===== src/rtl/selftrig_buffer_swap_master.sv =====
// rtl/selftrig_buffer_swap_master.sv - master controller for self-triggered DDR3 double buffering
//
// Drives enable_triggering/ddr3_buffer to the channel FPGAs and flips ddr3_buffer every
// swap_interval cycles. After each flip it waits for all enabled channels to report the retired
// buffer complete, then hands that buffer to readout via readout_req/readout_ack. Stopping the
// run drains the final buffer the same way.
//
// Optional feature: define EXT_SWAP_EN to add ext_swap_req. A synchronised rising edge on it
// forces a flip while in RUN. Edges seen in any other state are dropped.
//
// Ports:
//   clk50, reset_clk50          clock and asynchronous active-high reset
//   run_enable, swap_interval   software run control and flip period (0 = no periodic flips)
//   chan_enable                 channel mask; masked channels never block progress
//   ext_done, ext_done_buffer   async per-channel idle / buffer-complete flags (ch n at [2n+1:2n])
//   readout_ack                 one-cycle pulse that ends a readout handshake
//   enable_triggering, ddr3_buffer            outputs to the channel FPGAs
//   readout_req, readout_buffer               readout handshake to the readout engine
//   swap_count, timeout_err, chan_timeout_mask, sm_idle   status outputs
module selftrig_buffer_swap_master #(
  parameter int NUM_CHAN     = 5,
  parameter int GUARD_CYC    = 16,
  parameter int DONE_TIMEOUT = 50000
) (
  input  logic                  clk50,
  input  logic                  reset_clk50,
  input  logic                  run_enable,
  input  logic [31:0]           swap_interval,
  input  logic [NUM_CHAN-1:0]   chan_enable,
  input  logic [NUM_CHAN-1:0]   ext_done,
  input  logic [2*NUM_CHAN-1:0] ext_done_buffer,
  input  logic                  readout_ack,
`ifdef EXT_SWAP_EN
  input  logic                  ext_swap_req,
`endif
  output logic                  enable_triggering,
  output logic                  ddr3_buffer,
  output logic                  readout_req,
  output logic                  readout_buffer,
  output logic [31:0]           swap_count,
  output logic                  timeout_err,
  output logic [NUM_CHAN-1:0]   chan_timeout_mask,
  output logic                  sm_idle
);

  typedef enum logic [3:0] {
    S_IDLE, S_ARM, S_RUN, S_FLIP, S_GUARD, S_WAIT_DONE, S_READOUT, S_STOP, S_DRAIN, S_FINAL
  } state_t;

  localparam logic [31:0] GUARD_LAST = 32'(GUARD_CYC - 1);
  localparam logic [31:0] TO_LAST    = 32'(DONE_TIMEOUT - 1);

  state_t                  state_q;
  logic [31:0]             cnt_q;
  logic                    en_trig_q, ddr3_q, req_q, rbuf_q, terr_q, idle_q;
  logic [31:0]             swap_cnt_q;
  logic [NUM_CHAN-1:0]     tmask_q;

  (* ASYNC_REG = "TRUE" *) logic [NUM_CHAN-1:0]   done_s1_q, done_s2_q;
  (* ASYNC_REG = "TRUE" *) logic [2*NUM_CHAN-1:0] dbuf_s1_q, dbuf_s2_q;

  logic [NUM_CHAN-1:0] buf_flag;
  logic [NUM_CHAN-1:0] buf_missing, drain_missing;
  logic                buf_all_done, drain_all_done, swap_edge;
  logic [31:0]         cnt_inc_d;

  // Select each channel's flag for the buffer that was just retired.
  always_comb begin
    buf_flag = '0;
    for (int n = 0; n < NUM_CHAN; n++) begin
      buf_flag[n] = rbuf_q ? dbuf_s2_q[2*n+1] : dbuf_s2_q[2*n];
    end
  end

  // Masked channels count as done, so an all-zero mask is always "all done".
  assign buf_missing    = chan_enable & ~buf_flag;
  assign drain_missing  = chan_enable & ~done_s2_q;
  assign buf_all_done   = (buf_missing == '0);
  assign drain_all_done = (drain_missing == '0);
  assign cnt_inc_d      = cnt_q + 32'd1;

`ifdef EXT_SWAP_EN
  (* ASYNC_REG = "TRUE" *) logic [1:0] swp_sync_q;
  logic swp_last_q;
  always_ff @(posedge clk50 or posedge reset_clk50) begin
    if (reset_clk50) begin
      swp_sync_q <= '0;
      swp_last_q <= 1'b0;
    end else begin
      swp_sync_q <= {swp_sync_q[0], ext_swap_req};
      swp_last_q <= swp_sync_q[1];
    end
  end
  assign swap_edge = swp_sync_q[1] & ~swp_last_q;
`else
  assign swap_edge = 1'b0;
`endif

  always_ff @(posedge clk50 or posedge reset_clk50) begin
    if (reset_clk50) begin
      done_s1_q <= '0;
      done_s2_q <= '0;
      dbuf_s1_q <= '0;
      dbuf_s2_q <= '0;
    end else begin
      done_s1_q <= ext_done;
      done_s2_q <= done_s1_q;
      dbuf_s1_q <= ext_done_buffer;
      dbuf_s2_q <= dbuf_s1_q;
    end
  end

  // cnt_q is shared: guard/timeout up-counter, or the interval down-counter while in RUN.
  always_ff @(posedge clk50 or posedge reset_clk50) begin
    if (reset_clk50) begin
      state_q    <= S_IDLE;
      cnt_q      <= '0;
      en_trig_q  <= 1'b0;
      ddr3_q     <= 1'b0;
      req_q      <= 1'b0;
      rbuf_q     <= 1'b0;
      swap_cnt_q <= '0;
      terr_q     <= 1'b0;
      tmask_q    <= '0;
      idle_q     <= 1'b1;
    end else begin
      case (state_q)
        S_IDLE: begin
          if (run_enable) begin
            state_q    <= S_ARM;
            idle_q     <= 1'b0;
            terr_q     <= 1'b0;
            tmask_q    <= '0;
            swap_cnt_q <= '0;
            ddr3_q     <= 1'b0;
            en_trig_q  <= 1'b0;
            cnt_q      <= '0;
          end
        end
        S_ARM: begin
          if (cnt_q == GUARD_LAST) begin
            state_q   <= S_RUN;
            en_trig_q <= 1'b1;
            cnt_q     <= swap_interval;
          end else begin
            cnt_q <= cnt_inc_d;
          end
        end
        S_RUN: begin
          if (!run_enable) begin
            state_q   <= S_STOP;
            en_trig_q <= 1'b0;
            cnt_q     <= '0;
          end else if (swap_edge || cnt_q == 32'd1) begin
            state_q    <= S_FLIP;
            ddr3_q     <= ~ddr3_q;
            rbuf_q     <= ddr3_q;
            swap_cnt_q <= swap_cnt_q + 32'd1;
          end else if (cnt_q != '0) begin
            cnt_q <= cnt_q - 32'd1;
          end
        end
        S_FLIP: begin
          state_q <= S_GUARD;
          cnt_q   <= '0;
        end
        S_GUARD: begin
          if (cnt_q == GUARD_LAST) begin
            state_q <= S_WAIT_DONE;
            cnt_q   <= '0;
          end else begin
            cnt_q <= cnt_inc_d;
          end
        end
        S_WAIT_DONE: begin
          if (buf_all_done) begin
            state_q <= S_READOUT;
            req_q   <= 1'b1;
          end else if (cnt_q == TO_LAST) begin
            state_q <= S_READOUT;
            req_q   <= 1'b1;
            terr_q  <= 1'b1;
            tmask_q <= tmask_q | buf_missing;
          end else begin
            cnt_q <= cnt_inc_d;
          end
        end
        S_READOUT: begin
          // The handshake always completes; run_enable is only sampled on the ack cycle.
          if (readout_ack) begin
            req_q <= 1'b0;
            if (!run_enable) begin
              state_q   <= S_STOP;
              en_trig_q <= 1'b0;
              cnt_q     <= '0;
            end else begin
              state_q <= S_RUN;
              cnt_q   <= swap_interval;
            end
          end
        end
        S_STOP: begin
          if (cnt_q == GUARD_LAST) begin
            state_q <= S_DRAIN;
            cnt_q   <= '0;
          end else begin
            cnt_q <= cnt_inc_d;
          end
        end
        S_DRAIN: begin
          if (drain_all_done || cnt_q == TO_LAST) begin
            state_q <= S_FINAL;
            req_q   <= 1'b1;
            rbuf_q  <= ddr3_q;
            if (!drain_all_done) begin
              terr_q  <= 1'b1;
              tmask_q <= tmask_q | drain_missing;
            end
          end else begin
            cnt_q <= cnt_inc_d;
          end
        end
        S_FINAL: begin
          if (readout_ack) begin
            state_q <= S_IDLE;
            req_q   <= 1'b0;
            idle_q  <= 1'b1;
          end
        end
        default: begin
          state_q <= S_IDLE;
          idle_q  <= 1'b1;
        end
      endcase
    end
  end

  assign enable_triggering = en_trig_q;
  assign ddr3_buffer       = ddr3_q;
  assign readout_req       = req_q;
  assign readout_buffer    = rbuf_q;
  assign swap_count        = swap_cnt_q;
  assign timeout_err       = terr_q;
  assign chan_timeout_mask = tmask_q;
  assign sm_idle           = idle_q;

endmodule


===== config.mk =====
export PLATFORM = ihp-sg13g2
export DESIGN_NAME = selftrig_buffer_swap_master
export DESIGN_NICKNAME = d
export VERILOG_FILES = /design/src/rtl/selftrig_buffer_swap_master.sv
export SDC_FILE = /design/constraint.sdc
export NUM_CORES = 1
export LEC_CHECK = 0
export BUFFER_PORTS_ARGS = -buffer_cell sg13g2_buf_2
export CAP_MARGIN = 20
export CORE_AREA = 22 22 142 192
export CTS_CLUSTER_DIAMETER = 60
export CTS_CLUSTER_SIZE = 5
export DETAILED_ROUTE_END_ITERATION = 10
export DIE_AREA = 0 0 164 214
export PLACE_DENSITY_LB_ADDON = 0.2
export SYNTH_ARGS = -nofsm -noshare
export SYNTH_HDL_FRONTEND = slang
export SYNTH_SLANG_ARGS = --single-unit

===== constraint.sdc =====
create_clock -name clk50 -period 6.4 [get_ports clk50]
set_input_delay 0.32 -clock clk50 [delete_from_list [all_inputs] [get_ports clk50]]
set_output_delay 0.32 -clock clk50 [all_outputs]
set_load 0.01 [all_outputs]

; After elaboration in Yosys (flattened, before gate mapping)
; Cells that the tools add are included.
[classes]
add_sub_neg = 3
eq_ne = 31
mux = 62
bitwise_logic = 8
n_reduce_logical = 22
[ops]
columns = operator, count
row1 = 32-bit two-way mux, 13
row2 = 32-bit case mux with 8 select lines, 1
row3 = "32-bit by 1-bit adder with 32-bit output, second input constant", 2
row4 = 32-bit case mux with 2 select lines, 1
row5 = 4-bit two-way mux, 11
row6 = 4-bit case mux with 10 select lines, 1
row7 = "32-bit by 1-bit == test with 1-bit output, second input constant", 1
row8 = "32-bit by 16-bit == test with 1-bit output, second input constant", 1
row9 = "32-bit by 4-bit == test with 1-bit output, second input constant", 1
row10 = 32-bit nonzero test, 1
row11 = "32-bit by 1-bit subtractor with 32-bit output, second input constant", 1
row12 = "2-bit != test, second input constant", 14
row13 = 5-bit two-way mux, 5
row14 = 1-bit two-way mux, 22
row15 = "4-bit by 3-bit == test with 1-bit output, second input constant", 4
row16 = 4-bit AND reduction, 4
row17 = 5-bit case mux with 3 select lines, 1
row18 = "3-bit != test, second input constant", 4
row19 = 5-bit bitwise AND, 2
row20 = 5-bit zero test, 2
row21 = 5-bit inverter, 2
row22 = 5-bit bitwise OR, 2
row23 = 1-bit case mux with 3 select lines, 3
row24 = 9-bit AND reduction, 1
row25 = other kinds (19), 26
[totals]
regBits = 109
output_inout_bits = 43

; Longest topological paths before layout
; Gate-level depths: netlist (run 1).
[logic_depth]
ltp_word = 7
depth_mapped = 14
depth_no_buf = 8

; Worst setup path after synthesis (run 1)
; OpenSTA, ideal clock, no wires.
[synth_timing]
path_kind = flip-flop to flip-flop
start = register swap_cnt_q[0], in the netlist swap_count[0]
end = register swap_cnt_q[31], in the netlist swap_count[31]
setup_time_ps = 127
t_arrival_ps = 1579
required_time_ps = 6273
setup_slack_ps = 4694
path_stages_with_launch = 13
n_path_buf = 4
synth_period_minus_slack_ps = 1706
cell_sequence = dfrbpq_1 > buf_8 > and4_1 > buf_8 > and4_1 > buf_8 > nand4_1 > nor3_2 > and3_1 > buf_8 > nand3_1 > nand2b_1 > o21ai_1
[synth_via]
elab_chain_cells = 4
[synth_rtl]
columns = element, line_no
row1 = "start, declared", 56  ; logic [31:0] swap_cnt_q;
row2 = "start signal, assigned", 158  ; swap_cnt_q <= swap_cnt_q + 32'd1;
row3 = 32-bit by 1-bit adder with 32-bit output, 158
row4 = 32-bit two-way mux, 154  ; end else if (swap_edge || cnt_q == 32'd1) begin
row5 = 32-bit two-way mux, 150  ; if (!run_enable) begin
row6 = 32-bit case mux with 2 select lines, 127  ; case (state_q)
; Every way passes these cells. The select of a mux whose other input is x is not followed.
; A chain may end at the register's enable or synchronous reset.

; Final worst setup path (run 1)
[layout_timing]
start = register cnt_q[18]
end = register cnt_q[10]
[layout_via]
elab_chain_cells = 4
elab_cells_between_ends = 13
[layout_rtl]
columns = element, line_no
row1 = "start, declared", 54  ; logic [31:0] cnt_q;
row2 = "start signal, assigned", 144  ; cnt_q <= swap_interval;
row3 = "start signal, assigned", 146  ; cnt_q <= cnt_inc_d;
row4 = "start signal, assigned", 160  ; cnt_q <= cnt_q - 32'd1;
row5 = 32-bit by 16-bit == test with 1-bit output, "179, 211"
row6 = 1-bit logical OR, 211  ; if (drain_all_done || cnt_q == TO_LAST) begin
row7 = 2-bit != test (no line), -
row8 = 8-bit AND reduction (no line), -
; Several ways; a longest one is shown, not always the timed one.

==> results of run 1 <==
==> power groups by stage <==
stage / logic [uW] / registers, uW / clock network [uW]
floorplan: 616 / 1150 / 0
global placement: 681 / 1190 / 0
detailed placement: 699 / 1200 / 0
CTS: 705 / 1190 / 575
global route: 784 / 1200 / 597
finish: 719 / 1190 / 567
==> placed cells by master, fill, tap and decap left out, types with 12 or more instances in the layout <==
master and instances:
sg13g2_a21o_1 16, sg13g2_a21oi_1 69, sg13g2_a221oi_1 23, sg13g2_a22oi_1 14
sg13g2_and2_1 30, sg13g2_and4_1 17, sg13g2_buf_1 78, sg13g2_buf_16 16
sg13g2_buf_2 98, sg13g2_dfrbpq_1 109, sg13g2_inv_1 30, sg13g2_nand2_1 68
sg13g2_nand2b_1 12, sg13g2_nand3_1 33, sg13g2_nand4_1 16, sg13g2_nor2_1 81
sg13g2_nor2b_1 12, sg13g2_nor3_1 21, sg13g2_o21ai_1 133
==> metrics by stage <==
step           utilization (%)  power (uW)  hold slack, ns  setup WS (ns)
2_1_floorplan                -        1760           0.184           4.00
3_3_place_gp              65.0        1870           0.184           3.96
3_5_place_dp              65.0        1890           0.184           3.84
4_1_cts                   68.9        2470          0.0904           3.82
5_1_grt                   68.9        2580          0.0773           3.55
6_report                  68.9        2480           0.109           3.76
==> area by class of cell <==
cell class,instances,area [sq um],share of cell area (%)
multi-input cells,613,5980,43.7
clock buffers,17,749,5.47
repair buffers,176,1460,10.6
inverters,27,147,1.07
clock inverters,3,16.3,0.119
flip-flops and latches,109,5340,39.0
==> worst paths after layout <==
| kind | start | end | slack [ns] | cells after the start |
|---|---|---|---|---|
| min | ext_done_buffer[7] | dbuf_s1_q[7] | 0.11 | 1 |
| min in group asynchronous | reset_clk50 | cnt_q[6] | 0.40 | 2 |
| max | cnt_q[18] | cnt_q[10] | 3.76 | 13 |
| max in group asynchronous | reset_clk50 | swap_count[27] | 4.72 | 7 |
| max reg2reg | cnt_q[18] | cnt_q[10] | 3.76 | 13 |
| min reg2reg | done_s1_q[0] | done_s2_q[0] | 0.19 | 0 |
==> logic make-up after synthesis <==
| kind of cell | synth area share [%] |
|---|---|
| compound gates | 20.5 |
| xor+xnor | 0.586 |
| buf+inv | 8.56 |
| flops | 43.1 |
| mux | 2.23 |
| simple gates | 25.0 |
==> registers in the layout, summed over array words and instances (netlist names) <==
name               flops
done_s2_q              5
chan_timeout_mask      5
readout_buffer         1
state_q                4
ddr3_buffer            1
done_s1_q              5
dbuf_s2_q             10
readout_req            1
cnt_q                 32
enable_triggering      1
swap_count            32
timeout_err            1
sm_idle                1
dbuf_s1_q             10
==> worst max-delay path: stages, from the launching register on <==
cell and delay, ns:
sg13g2_dfrbpq_1 0.24, sg13g2_nor4_1 0.34, sg13g2_and4_1 0.24, sg13g2_nand4_1 0.27, sg13g2_o21ai_1 0.16, sg13g2_a221oi_1 0.23, sg13g2_nand2_2 0.14, sg13g2_buf_1 0.15
sg13g2_buf_1 0.14, sg13g2_buf_1 0.14, sg13g2_buf_1 0.15, sg13g2_buf_1 0.18, sg13g2_nand2_1 0.08, sg13g2_o21ai_1 0.05
==> metal layers <==
metal	global-route usage [%]	vias up
Metal4	0.729	5
Metal2	28.4	3104
Metal5	0	-
Metal1	-	3251
Metal3	13.2	368
==> report_table.html, run 1 <==
<table>
<tr><th>Metric</th><th>Value</th></tr>
<tr><th colspan="2">Clock network</th></tr>
<tr><td>Hold_buf cts</td><td>0</td></tr>
<tr><td>TritonCTS clock tree</td><td>done</td></tr>
<tr><td>Number of H-tree branching levels</td><td>4</td></tr>
<tr><td>Clock transition at the register clock pins on the worst setup and hold paths after CTS</td><td>0.03 ns</td></tr>
<tr><td>TritonCTS Sinks</td><td>109</td></tr>
<tr><td>Worst-skew pair later-pin latency</td><td>0.30 ns</td></tr>
<tr><td>Root buffer selected by CTS</td><td>sg13g2_buf_8</td></tr>
<tr><td>Num CTS Buffers</td><td>17</td></tr>
<tr><td>Maximum buffer depth of the clock tree</td><td>2</td></tr>
<tr><td>Cts repair resizes</td><td>0</td></tr>
<tr><td>Setup fix buffers added after clock tree synthesis</td><td>0</td></tr>
<tr><th colspan="2">Floorplanning</th></tr>
<tr><td>Width of the die</td><td>164 um</td></tr>
<tr><td>Area enclosed by the die boundary</td><td>35100 sq um</td></tr>
<tr><td>Die outline height</td><td>214 um</td></tr>
<tr><td>Number of ports placed on the die boundary</td><td>99</td></tr>
<tr><td>Tap cell count</td><td>0</td></tr>
<tr><td>Cell Rows</td><td>44</td></tr>
<tr><td>Floorplan Core Area</td><td>19900 sq um</td></tr>
<tr><td>Initial Utilization</td><td>62.3%</td></tr>
<tr><th colspan="2">Worst setup path</th></tr>
<tr><td>Type of element capturing the critical path</td><td>register</td></tr>
<tr><td>Nature of the critical path startpoint</td><td>register</td></tr>
<tr><td>Arr. time, crit path</td><td>2.80 ns</td></tr>
<tr><td>Highest net fanout along the worst path</td><td>8</td></tr>
<tr><td>Required time worst endpoint</td><td>6.56 ns</td></tr>
<tr><td>Worst setup path class</td><td>register to register</td></tr>
<tr><th colspan="2">Synth</th></tr>
<tr><td>Average cell area after synthesis</td><td>14.8 sq um</td></tr>
<tr><td>Cell with the most instances after synthesis</td><td>sg13g2_o21ai_1</td></tr>
<tr><td>Cell type with the largest total area after synthesis</td><td>sg13g2_dfrbpq_1</td></tr>
<tr><td>Sequential share of the synthesized area</td><td>43.1%</td></tr>
<tr><td>Number of cells produced by synthesis</td><td>834</td></tr>
<tr><td>Dominant register cell in the synthesized netlist</td><td>sg13g2_dfrbpq_1</td></tr>
<tr><td>Synth Net Count</td><td>890</td></tr>
<tr><td>Cell area after technology mapping</td><td>12400 sq um</td></tr>
<tr><td>Fraction of post-synthesis cell area in the top cell type by area</td><td>43.1%</td></tr>
<tr><td>Cell types with the largest area share after synthesis</td><td>sg13g2_dfrbpq_1 (43%), sg13g2_o21ai_1 (9.7%), sg13g2_a21oi_1 (5.1%)</td></tr>
<tr><td>Yosys reg bits</td><td>109</td></tr>
<tr><td>Number of synthesis warnings</td><td>1</td></tr>
<tr><td>Count of distinct cell types in the synthesized netlist</td><td>35</td></tr>
<tr><td>Top post-synthesis cells by count</td><td>sg13g2_o21ai_1 (133), sg13g2_dfrbpq_1 (109), sg13g2_nor2_1 (81)</td></tr>
<tr><th colspan="2">STA</th></tr>
<tr><td>Highest clock rate</td><td>379 MHz</td></tr>
<tr><td>Worst Max-Slew Pin Slew</td><td>0.581 ns</td></tr>
<tr><td>Hold Vio Cnt, Final</td><td>0</td></tr>
<tr><td>Final cycle utilization of the critical path</td><td>41.2%</td></tr>
<tr><td>Total negative setup slack</td><td>0 ns</td></tr>
<tr><td>Number of pins exceeding their max-slew limit in the final report</td><td>0</td></tr>
<tr><td>Number of failing setup endpoints in the final timing report</td><td>0</td></tr>
<tr><td>Max-fanout violation count</td><td>1</td></tr>
<tr><td>Post-route clock skew</td><td>0.00503 ns</td></tr>
<tr><td>RSZ-0062 raised after global routing</td><td>no</td></tr>
<tr><td>Crit path time final</td><td>2.64 ns</td></tr>
<tr><td>Headroom to the max-slew limit</td><td>76.8%</td></tr>
<tr><th colspan="2">Run status</th></tr>
<tr><td>Violations in the final reports</td><td>fanout limit</td></tr>
<tr><td>Result of the run</td><td>finished, violations left</td></tr>
<tr><th colspan="2">Placed design</th></tr>
<tr><td>Placed Cells incl. Taps</td><td>925</td></tr>
<tr><td>HPWL Detailed</td><td>20.6 mm</td></tr>
<tr><td>Post-detailed-placement cell area</td><td>12900 sq um</td></tr>
<tr><td>Final RePlAce weighted congestion</td><td>0.536</td></tr>
<tr><td># port buffers</td><td>98</td></tr>
<tr><th colspan="2">Power and ir drop</th></tr>
<tr><td>Power Density</td><td>181 nW/um^2</td></tr>
<tr><td>Power share of the combinational group</td><td>29.0%</td></tr>
<tr><td>Leakage dissipation</td><td>0.468 uW</td></tr>
<tr><td>Part of the power in registers</td><td>48.1%</td></tr>
<tr><td>Net Switching</td><td>739 uW</td></tr>
<tr><td>Switching share of power</td><td>29.9%</td></tr>
<tr><td>Peak supply drop</td><td>0.00308 V</td></tr>
<tr><td>Clock network fraction of design power</td><td>22.9%</td></tr>
<tr><td>Power Internal</td><td>1740 uW</td></tr>
<tr><th colspan="2">Global routing</th></tr>
<tr><td>Leftover overflow at the end of global routing</td><td>0</td></tr>
<tr><td>Largest net degree at the start of global routing</td><td>17</td></tr>
<tr><td>Antenna violations before repair</td><td>0</td></tr>
<tr><td>Global-route wire length before repair</td><td>41.3 mm</td></tr>
<tr><td>Vias in the first global route</td><td>6188</td></tr>
<tr><td>Global-route total usage across every layer</td><td>10.1%</td></tr>
<tr><th colspan="2">Routing</th></tr>
<tr><td>Sum of Metal3 wire segment lengths after detailed routing</td><td>9.96 mm</td></tr>
<tr><td>Highest routed layer</td><td>Metal5</td></tr>
<tr><td>Via count of the routed design</td><td>6728</td></tr>
<tr><td>Detailed router's first-iteration violation count</td><td>612</td></tr>
<tr><td>DR WL/cell</td><td>28.0 um</td></tr>
<tr><td>Post-route antenna net violation count</td><td>0</td></tr>
<tr><td>Pre-antenna DRT Iters</td><td>5</td></tr>
<tr><td>Final WL</td><td>26.5 mm</td></tr>
<tr><td>Remaining design rule violation count</td><td>0</td></tr>
<tr><td>Metal2 Routed Length</td><td>14.2 mm</td></tr>
<tr><td>Metal4 routed wirelength</td><td>2.32 mm</td></tr>
<tr><td>Via-to-Cell Ratio</td><td>7.12</td></tr>
<tr><th colspan="2">Finish</th></tr>
<tr><td>Final non-filler cell area</td><td>13700 sq um</td></tr>
<tr><td>Share of layout cells above drive strength 1</td><td>13.4%</td></tr>
<tr><td>Number of inserted filler cells in the final layout</td><td>956</td></tr>
<tr><td>Synthesis-to-finish area growth</td><td>10.6%</td></tr>
<tr><td># nets final</td><td>1000</td></tr>
<tr><td>Non-filler instance count after layout</td><td>945</td></tr>
<tr><td>Total inserted antenna cells</td><td>0</td></tr>
<tr><th colspan="2">Hold path</th></tr>
<tr><td>Hold WC Path Type</td><td>primary input to register</td></tr>
<tr><th colspan="2">Run</th></tr>
<tr><td>MaxCap Viol Count</td><td>0</td></tr>
</table>
Power figures use the tool's default switching activity.
==> inputs of run 2 (changes only) <==
Settings changed: CORE_AREA 22 22 142 192 to 22 22 153 207, DIE_AREA 0 0 164 214 to 0 0 175 229.
Clock period 6.4 ns to 2.14 ns, I/O delays scaled along.
==> run 2 against run 1 <==
Compared with the run above: the run still ends with fanout limit unresolved; maximum frequency rose by 40%; sequential power increased to 3.0 times the previous value; flip-flop and latch count unchanged; global-route usage decreased by 1.1 points; sequential share of layout area down 1.3 points; count of clock-buffer cells in the layout stayed put; critical path type unchanged; first-iteration DRC count decreased by 25%; worst setup slack worse by 3.5 ns; combinational power rose to 3.1 times the previous value; critical path depth fell by 4; via count is 0.54% lower; power grew to 3.0 times the previous value.
==> report_table.html, run 2 (synthesis results as in run 1) <==
<table>
<tr><th>Metric</th><th>Value</th></tr>
<tr><th colspan="2">Run status</th></tr>
<tr><td>Result of the run</td><td>finished, violations left</td></tr>
<tr><td>Violations in the final reports</td><td>fanout limit</td></tr>
<tr><th colspan="2">Power and ir drop</th></tr>
<tr><td>Power Internal</td><td>5280 uW (+200%)</td></tr>
<tr><td>Power Density</td><td>531 nW/um^2 (+190%)</td></tr>
<tr><td>Clock network fraction of design power</td><td>22.6% (-0.3 points)</td></tr>
<tr><td>Leakage dissipation</td><td>0.676 uW (+44%)</td></tr>
<tr><td>Power share of the combinational group</td><td>30.0% (+1.0 points)</td></tr>
<tr><td>Switching share of power</td><td>29.7% (-0.17 points)</td></tr>
<tr><td>Peak supply drop</td><td>0.00719 V (+130%)</td></tr>
<tr><td>Total power</td><td>7510 uW (+200%)</td></tr>
<tr><td>Part of the power in registers</td><td>47.4% (-0.7 points)</td></tr>
<tr><td>Net Switching</td><td>2230 uW (+200%)</td></tr>
<tr><th colspan="2">STA</th></tr>
<tr><td>Final cycle utilization of the critical path</td><td>88.0% (+47 points)</td></tr>
<tr><td>Number of failing setup endpoints in the final timing report</td><td>0 (unchanged)</td></tr>
<tr><td>Number of pins exceeding their max-slew limit in the final report</td><td>0 (unchanged)</td></tr>
<tr><td>Post-route clock skew</td><td>0.00783 ns (+0.00279 ns)</td></tr>
<tr><td>Worst Max-Slew Pin Slew</td><td>0.539 ns (-0.0418 ns)</td></tr>
<tr><td>Headroom to the max-slew limit</td><td>78.5% (+1.7 points)</td></tr>
<tr><td>RSZ-0062 raised after global routing</td><td>no</td></tr>
<tr><td>Hold Vio Cnt, Final</td><td>0 (unchanged)</td></tr>
<tr><td>Crit path time final</td><td>1.88 ns (-0.755 ns)</td></tr>
<tr><td>Max-fanout violation count</td><td>1 (unchanged)</td></tr>
<tr><td>Total negative setup slack</td><td>0 ns (unchanged)</td></tr>
<tr><td>Highest clock rate</td><td>531 MHz (+40%)</td></tr>
<tr><th colspan="2">Floorplanning</th></tr>
<tr><td>Width of the die</td><td>175 um (+6.7%)</td></tr>
<tr><td>Cell Rows</td><td>48 (+9.1%)</td></tr>
<tr><td>Initial Utilization</td><td>52.3% (-10 points)</td></tr>
<tr><td>Number of ports placed on the die boundary</td><td>99 (unchanged)</td></tr>
<tr><td>Floorplan Core Area</td><td>23700 sq um (+19%)</td></tr>
<tr><td>Tap cell count</td><td>0 (unchanged)</td></tr>
<tr><td>Die outline height</td><td>229 um (+7.0%)</td></tr>
<tr><td>Area enclosed by the die boundary</td><td>40100 sq um (+14%)</td></tr>
<tr><th colspan="2">Placed design</th></tr>
<tr><td># port buffers</td><td>98 (unchanged)</td></tr>
<tr><td>Final RePlAce weighted congestion</td><td>0.529 (-1.3%)</td></tr>
<tr><td>HPWL Detailed</td><td>20.8 mm (+1.1%)</td></tr>
<tr><th colspan="2">Worst setup path</th></tr>
<tr><td>Type of element capturing the critical path</td><td>register</td></tr>
<tr><td>Capture point of the worst reg-to-reg path</td><td>cnt_q[31]</td></tr>
<tr><td>Count of cells along the worst register-to-register path</td><td>9 (-4)</td></tr>
<tr><td>Arr. time, crit path</td><td>2.05 ns (-0.75 ns)</td></tr>
<tr><td>Highest net fanout along the worst path</td><td>8 (unchanged)</td></tr>
<tr><td>Worst-case register-to-register setup slack</td><td>0.26 ns (-3.50 ns)</td></tr>
<tr><td>Required time worst endpoint</td><td>2.30 ns (-4.26 ns)</td></tr>
<tr><td>R2R Path Start</td><td>state_q[3]</td></tr>
<tr><td>Worst setup path class</td><td>register to register</td></tr>
<tr><td>CP Launch Point</td><td>state_q[3]</td></tr>
<tr><td>Nature of the critical path startpoint</td><td>register</td></tr>
<tr><th colspan="2">Clock network</th></tr>
<tr><td>Num CTS Buffers</td><td>17 (unchanged)</td></tr>
<tr><td>Root buffer selected by CTS</td><td>sg13g2_buf_8</td></tr>
<tr><td>Cts repair resizes</td><td>0 (unchanged)</td></tr>
<tr><td>Maximum buffer depth of the clock tree</td><td>2 (unchanged)</td></tr>
<tr><td>Worst-skew pair later-pin latency</td><td>0.30 ns (about the same)</td></tr>
<tr><td>TritonCTS Sinks</td><td>109 (unchanged)</td></tr>
<tr><td>Clock transition at the register clock pins on the worst setup and hold paths after CTS</td><td>0.03 ns (about the same)</td></tr>
<tr><td>Number of H-tree branching levels</td><td>4 (unchanged)</td></tr>
<tr><td>TritonCTS clock tree</td><td>done</td></tr>
<tr><td>Setup fix buffers added after clock tree synthesis</td><td>0 (unchanged)</td></tr>
<tr><th colspan="2">Routing</th></tr>
<tr><td>Post-route antenna net violation count</td><td>0 (unchanged)</td></tr>
<tr><td>Via-to-Cell Ratio</td><td>6.84 (-4.0%)</td></tr>
<tr><td>Sum of Metal3 wire segment lengths after detailed routing</td><td>10.7 mm (+7.2%)</td></tr>
<tr><td>Metal4 routed wirelength</td><td>1.62 mm (-30%)</td></tr>
<tr><td>DR WL/cell</td><td>27.3 um (-2.6%)</td></tr>
<tr><td>Final WL</td><td>26.7 mm (+0.92%)</td></tr>
<tr><td>Via count of the routed design</td><td>6692 (-0.54%)</td></tr>
<tr><td>Metal2 Routed Length</td><td>14.4 mm (+1.7%)</td></tr>
<tr><td>Pre-antenna DRT Iters</td><td>4 (-1)</td></tr>
<tr><td>Detailed router's first-iteration violation count</td><td>459 (-25%)</td></tr>
<tr><td>Remaining design rule violation count</td><td>0 (unchanged)</td></tr>
<tr><th colspan="2">Global routing</th></tr>
<tr><td>Global-route wire length before repair</td><td>42.1 mm (+2.1%)</td></tr>
<tr><td>Global-route total usage across every layer</td><td>9.00% (-1.1 points)</td></tr>
<tr><td>Vias in the first global route</td><td>6346 (+2.6%)</td></tr>
<tr><td>Leftover overflow at the end of global routing</td><td>0 (unchanged)</td></tr>
<tr><td>Antenna violations before repair</td><td>0 (unchanged)</td></tr>
<tr><td>Largest net degree at the start of global routing</td><td>17 (unchanged)</td></tr>
<tr><th colspan="2">Finish</th></tr>
<tr><td>Leading cell type in the layout, fill and taps excluded</td><td>sg13g2_o21ai_1</td></tr>
<tr><td>Most used cells in the layout excluding fill and tap cells</td><td>sg13g2_o21ai_1 (133), sg13g2_buf_2 (110), sg13g2_dfrbpq_1 (109)</td></tr>
<tr><td># nets final</td><td>1034 (+3.4%)</td></tr>
<tr><td>Total inserted antenna cells</td><td>0 (unchanged)</td></tr>
<tr><td>Share of layout cells above drive strength 1</td><td>14.7% (+1.3 points)</td></tr>
<tr><td>Number of inserted filler cells in the final layout</td><td>1297 (+36%)</td></tr>
<tr><td>Synthesis-to-finish area growth</td><td>14.3%</td></tr>
<tr><th colspan="2">Hold path</th></tr>
<tr><td>Hold path cells</td><td>3 (+2)</td></tr>
<tr><td>Hold Path Origin</td><td>swap_interval[22]</td></tr>
<tr><td>Sink of the worst hold path</td><td>cnt_q[22]</td></tr>
<tr><td>Hold WC Path Type</td><td>primary input to register</td></tr>
<tr><th colspan="2">Run</th></tr>
<tr><td>MaxCap Viol Count</td><td>0 (unchanged)</td></tr>
</table>
==> run 2: layout make-up <==
class	count	area [sq um]	share of cell area, %
multi-input cells	613	5980	42.3
clock inverters	3	16.3	0.115
repair buffers	210	1920	13.5
clock buffers	17	749	5.29
inverters	27	149	1.05
flip-flops and latches	109	5340	37.7
==> run 2: metrics by stage <==
step	setup WS [ns]	cell area, sq um	util [%]	cells	hold WS [ns]
after floorplan	0.434	12400	-	834	0.139
after global placement	0.335	13100	55.4	943	0.185
after detailed placement	0.291	13100	55.4	943	0.185
after CTS	0.280	14200	59.8	979	0.00400
after global routing	0.0698	14200	59.8	979	0.0150
final	0.256	14200	59.8	979	0.0133
==> run 2: metal layers <==
layer | vias up | share of wire (%) | GRT usage, %
Metal1 | 3321 | - | -
Metal2 | 3076 | 54 | 25.2
Metal3 | 295 | 40 | 12.2
Metal4 | 0 | 6.1 | 0.322
Metal5 | - | 0 | 0
==> run 2: worst max path at each step <==
stage / to / slack [ns] / depth (start not counted)
finish: cnt_q[31] / 0.26 / 9
global route: cnt_q[26] / 0.07 / 9
CTS: swap_count[22] / 0.28 / 10
detailed placement: cnt_q[8] / 0.29 / 11
global placement: cnt_q[29] / 0.33 / 8
floorplan: swap_count[31] / 0.43 / 12
==> run 2: timing repair <==
action / 4_1_cts / 5_1_grt
endpoints found under the hold margin: 16 / 0
hold buffers: 16 / 0
endpoints found under the setup margin: 0 / 0
==> run 2: worst max-delay path: stages, from the launching register on <==
cell and delay (ns):
sg13g2_dfrbpq_1 0.27, sg13g2_nor2_1 0.21, sg13g2_nand2_1 0.18, sg13g2_nor2_1 0.30, sg13g2_buf_1 0.23, sg13g2_buf_1 0.20
sg13g2_nand2_1 0.10, sg13g2_a21oi_1 0.09, sg13g2_a221oi_1 0.06, sg13g2_o21ai_1 0.11
==> run 2: power groups by stage <==
stage	clock network (uW)	registers [uW]	logic, uW
detailed placement	0	3580	2200
global placement	0	3570	2130
floorplan	0	3420	1840
finish	1700	3560	2250
CTS	1730	3560	2230
global route	1800	3600	2490
==> inputs of run 3 (changes only) <==
Settings changed: BUFFER_PORTS_ARGS -buffer_cell sg13g2_buf_2 to -buffer_cell sg13g2_buf_1.
==> run 3 against run 2 <==
Compared with the run above: hold slack better by 0.020 ns; cell count up 0.82%; non-clock buffer count up 8; count of clock-buffer cells in the layout unchanged; sequential share of layout area up 0.28 points; utilization down 0.44 points; the flow still finishes with violations (fanout limit); power down 0.16%; highest routed layer unchanged; flip-flop and latch count unchanged; maximum frequency down 0.97%; sequential power about the same; critical path depth unchanged.
==> report_table.html, run 3 (synthesis results as in run 1) <==
<table>
<tr><th>Metric</th><th>Value</th></tr>
<tr><th colspan="2">STA</th></tr>
<tr><td>Hold Vio Cnt, Final</td><td>0 (unchanged)</td></tr>
<tr><td>Crit path time final</td><td>1.90 ns (+0.0184 ns)</td></tr>
<tr><td>Total negative setup slack</td><td>0 ns (unchanged)</td></tr>
<tr><td>Post-route setup slack</td><td>0.238 ns (-0.0184 ns)</td></tr>
<tr><td>Number of pins exceeding their max-slew limit in the final report</td><td>0 (unchanged)</td></tr>
<tr><td>Post-route clock skew</td><td>0.0183 ns (+0.0105 ns)</td></tr>
<tr><td>Headroom to the max-slew limit</td><td>78.6% (about the same)</td></tr>
<tr><td>Final cycle utilization of the critical path</td><td>88.9% (+0.86 points)</td></tr>
<tr><td>RSZ-0062 raised after global routing</td><td>no</td></tr>
<tr><td>Worst Max-Slew Pin Slew</td><td>0.538 ns (-0.000989 ns)</td></tr>
<tr><td>Max-fanout violation count</td><td>1 (unchanged)</td></tr>
<tr><td>Number of failing setup endpoints in the final timing report</td><td>0 (unchanged)</td></tr>
<tr><td>Highest clock rate</td><td>526 MHz (-0.97%)</td></tr>
<tr><th colspan="2">Placed design</th></tr>
<tr><td># port buffers</td><td>98 (unchanged)</td></tr>
<tr><td>Post-detailed-placement cell area</td><td>13000 sq um (-1.3%)</td></tr>
<tr><td>Worst setup slack before clock tree synthesis</td><td>0.244 ns (-0.0474 ns)</td></tr>
<tr><td>HPWL Detailed</td><td>20.7 mm (-0.39%)</td></tr>
<tr><td>Final RePlAce weighted congestion</td><td>0.535 (+1.1%)</td></tr>
<tr><th colspan="2">Finish</th></tr>
<tr><td>Leading cell type in the layout, fill and taps excluded</td><td>sg13g2_buf_1</td></tr>
<tr><td># nets final</td><td>1042 (+0.77%)</td></tr>
<tr><td>Flip-flop and latch area</td><td>5340 sq um (unchanged)</td></tr>
<tr><td>Area occupied by multi-input gates</td><td>5980 sq um (unchanged)</td></tr>
<tr><td>Synthesis-to-finish area growth</td><td>13.5%</td></tr>
<tr><td>Share of layout cells above drive strength 1</td><td>3.85% (-11 points)</td></tr>
<tr><td>Number of inserted filler cells in the final layout</td><td>1255 (-3.2%)</td></tr>
<tr><td>Total inserted antenna cells</td><td>0 (unchanged)</td></tr>
<tr><td>Most used cells in the layout excluding fill and tap cells</td><td>sg13g2_buf_1 (190), sg13g2_o21ai_1 (133), sg13g2_dfrbpq_1 (109)</td></tr>
<tr><td>Final non-filler cell area</td><td>14100 sq um (-0.73%)</td></tr>
<tr><th colspan="2">Worst setup path</th></tr>
<tr><td>Arr. time, crit path</td><td>2.08 ns (+0.03 ns)</td></tr>
<tr><td>Delay of the slowest critical-path stage</td><td>0.24 ns (-0.06 ns)</td></tr>
<tr><td>Cell occurring most often along the worst timing path</td><td>sg13g2_buf_1</td></tr>
<tr><td>CP Launch Point</td><td>cnt_q[18]</td></tr>
<tr><td>Required time worst endpoint</td><td>2.32 ns (+0.02 ns)</td></tr>
<tr><td>Type of element capturing the critical path</td><td>register</td></tr>
<tr><td>R2R Path Start</td><td>cnt_q[18]</td></tr>
<tr><td>Count of cells along the worst register-to-register path</td><td>9 (unchanged)</td></tr>
<tr><td>Worst setup path class</td><td>register to register</td></tr>
<tr><td>Critical Path Slowest Stage Cell</td><td>sg13g2_dfrbpq_1</td></tr>
<tr><td>Capture point of the worst reg-to-reg path</td><td>cnt_q[25]</td></tr>
<tr><td>Worst-case register-to-register setup slack</td><td>0.24 ns (-0.02 ns)</td></tr>
<tr><td>Critical path cell sequence</td><td>nor4_1 &gt; buf_1 &gt; and4_1 &gt; nand4_1 &gt; o21ai_1 &gt; a221oi_1 &gt; nand2_2 &gt; buf_1 &gt; mux2_1</td></tr>
<tr><td>Highest net fanout along the worst path</td><td>8 (unchanged)</td></tr>
<tr><td>Nature of the critical path startpoint</td><td>register</td></tr>
<tr><th colspan="2">Routing</th></tr>
<tr><td>Via count of the routed design</td><td>6695 (+0.045%)</td></tr>
<tr><td>Pre-antenna DRT Iters</td><td>4 (unchanged)</td></tr>
<tr><td>Post-route antenna net violation count</td><td>0 (unchanged)</td></tr>
<tr><td>Remaining design rule violation count</td><td>0 (unchanged)</td></tr>
<tr><td>Detailed router's first-iteration violation count</td><td>471 (+2.6%)</td></tr>
<tr><td>DR WL/cell</td><td>26.9 um (-1.4%)</td></tr>
<tr><td>Final WL</td><td>26.6 mm (-0.61%)</td></tr>
<tr><td>Via-to-Cell Ratio</td><td>6.78 (-0.77%)</td></tr>
<tr><th colspan="2">Clock network</th></tr>
<tr><td>Root buffer selected by CTS</td><td>sg13g2_buf_8</td></tr>
<tr><td>TritonCTS clock tree</td><td>done</td></tr>
<tr><td>Setup fix buffers added after clock tree synthesis</td><td>0 (unchanged)</td></tr>
<tr><td>Clock transition at the register clock pins on the worst setup and hold paths after CTS</td><td>0.03 ns (about the same)</td></tr>
<tr><td>Number of H-tree branching levels</td><td>4 (unchanged)</td></tr>
<tr><td>Num CTS Buffers</td><td>17 (unchanged)</td></tr>
<tr><td>TritonCTS Sinks</td><td>109 (unchanged)</td></tr>
<tr><td>Maximum buffer depth of the clock tree</td><td>2 (unchanged)</td></tr>
<tr><td>Worst-skew pair later-pin latency</td><td>0.31 ns (about the same)</td></tr>
<tr><th colspan="2">Global routing</th></tr>
<tr><td>Leftover overflow at the end of global routing</td><td>0 (unchanged)</td></tr>
<tr><td>Antenna violations before repair</td><td>0 (unchanged)</td></tr>
<tr><td>Vias in the first global route</td><td>6447 (+1.6%)</td></tr>
<tr><td>Largest net degree at the start of global routing</td><td>17 (unchanged)</td></tr>
<tr><td>Global-route total usage across every layer</td><td>9.08% (+0.072 points)</td></tr>
<tr><td>Global-route wire length before repair</td><td>42.3 mm (+0.46%)</td></tr>
<tr><th colspan="2">Floorplanning</th></tr>
<tr><td>Number of ports placed on the die boundary</td><td>99 (unchanged)</td></tr>
<tr><td>Tap cell count</td><td>0 (unchanged)</td></tr>
<tr><td>Die outline height</td><td>229 um (unchanged)</td></tr>
<tr><td>Floorplan Core Area</td><td>23700 sq um (unchanged)</td></tr>
<tr><td>Width of the die</td><td>175 um (unchanged)</td></tr>
<tr><td>Initial Utilization</td><td>52.3% (unchanged)</td></tr>
<tr><td>Cell Rows</td><td>48 (unchanged)</td></tr>
<tr><td>Area enclosed by the die boundary</td><td>40100 sq um (unchanged)</td></tr>
<tr><th colspan="2">Power and ir drop</th></tr>
<tr><td>Peak supply drop</td><td>0.00883 V (+23%)</td></tr>
<tr><td>Leakage dissipation</td><td>0.685 uW (+1.4%)</td></tr>
<tr><td>Power Density</td><td>534 nW/um^2 (+0.58%)</td></tr>
<tr><th colspan="2">Run status</th></tr>
<tr><td>Violations in the final reports</td><td>fanout limit</td></tr>
<tr><td>Result of the run</td><td>finished, violations left</td></tr>
<tr><th colspan="2">Hold path</th></tr>
<tr><td>Hold path cells</td><td>3 (unchanged)</td></tr>
<tr><td>Sink of the worst hold path</td><td>cnt_q[0]</td></tr>
<tr><td>Hold Path Origin</td><td>swap_interval[0]</td></tr>
<tr><td>Hold WC Path Type</td><td>primary input to register</td></tr>
<tr><th colspan="2">Run</th></tr>
<tr><td>MaxCap Viol Count</td><td>0 (unchanged)</td></tr>
</table>
## run 3: changes by cell type in the layout (fill, tap and decap cells not counted), sizes merged
cell	previous run	this run
dlygate4sd3	16	20
buf	211	215
## run 3: power by group
part           total [uW]  switching, uW  internal (uW)
registers            3550            273           3280
logic                2230           1380            856
clock network        1710            590           1120
## run 3: what timing repair did
item	4_1_cts	5_1_grt
hold buffers	17	3
endpoints found under the hold margin	17	3
resized for setup	0	0
## run 3: area by class of cell
class,count,share of cell area [%]
multi-input combinational,613,42.6
sequential,109,38.0
timing repair buffer,218,12.9
clock buffer,17,5.33
inverter,27,1.06
clock inverter,3,0.116
## run 3: metrics by stage
step,std cells,util [%],hold WS [ns],power (uW)
final,987,59.3,0.0336,7500
after global routing,987,59.3,0.00405,7880
after CTS,984,59.1,0.00543,7500
after detailed placement,947,54.7,0.184,5740
after global placement,947,54.7,0.185,5680
after floorplan,834,-,0.139,5260
## run 3: how the worst max path moves through the flow
stage | slack [ns] | end | depth (start not counted)
2_1_floorplan | 0.43 | swap_count[31] | 12
3_3_place_gp | 0.32 | cnt_q[25] | 9
3_5_place_dp | 0.24 | cnt_q[25] | 9
4_1_cts | 0.23 | cnt_q[25] | 9
5_1_grt | 0.03 | cnt_q[27] | 10
6_report | 0.24 | cnt_q[25] | 9
## run 3: routing by layer
metal	wire length [um]	share of wire, %	vias to the layer above	track usage [%]
Metal3	10500	40	233	12.2
Metal2	14600	55	3128	25.2
Metal4	1410	5.3	0	0.643
Metal1	-	-	3334	-
Metal5	0	0	-	0
## run 3: worst max-delay path: cells and delay by family (launching register included)
family / cells / cell delay, ns
and+or+nand+nor: 4 / 0.73
buffers and inverters: 2 / 0.33
AOI/OAI and AO/OA: 2 / 0.28
DFF: 1 / 0.24
muxes: 1 / 0.19
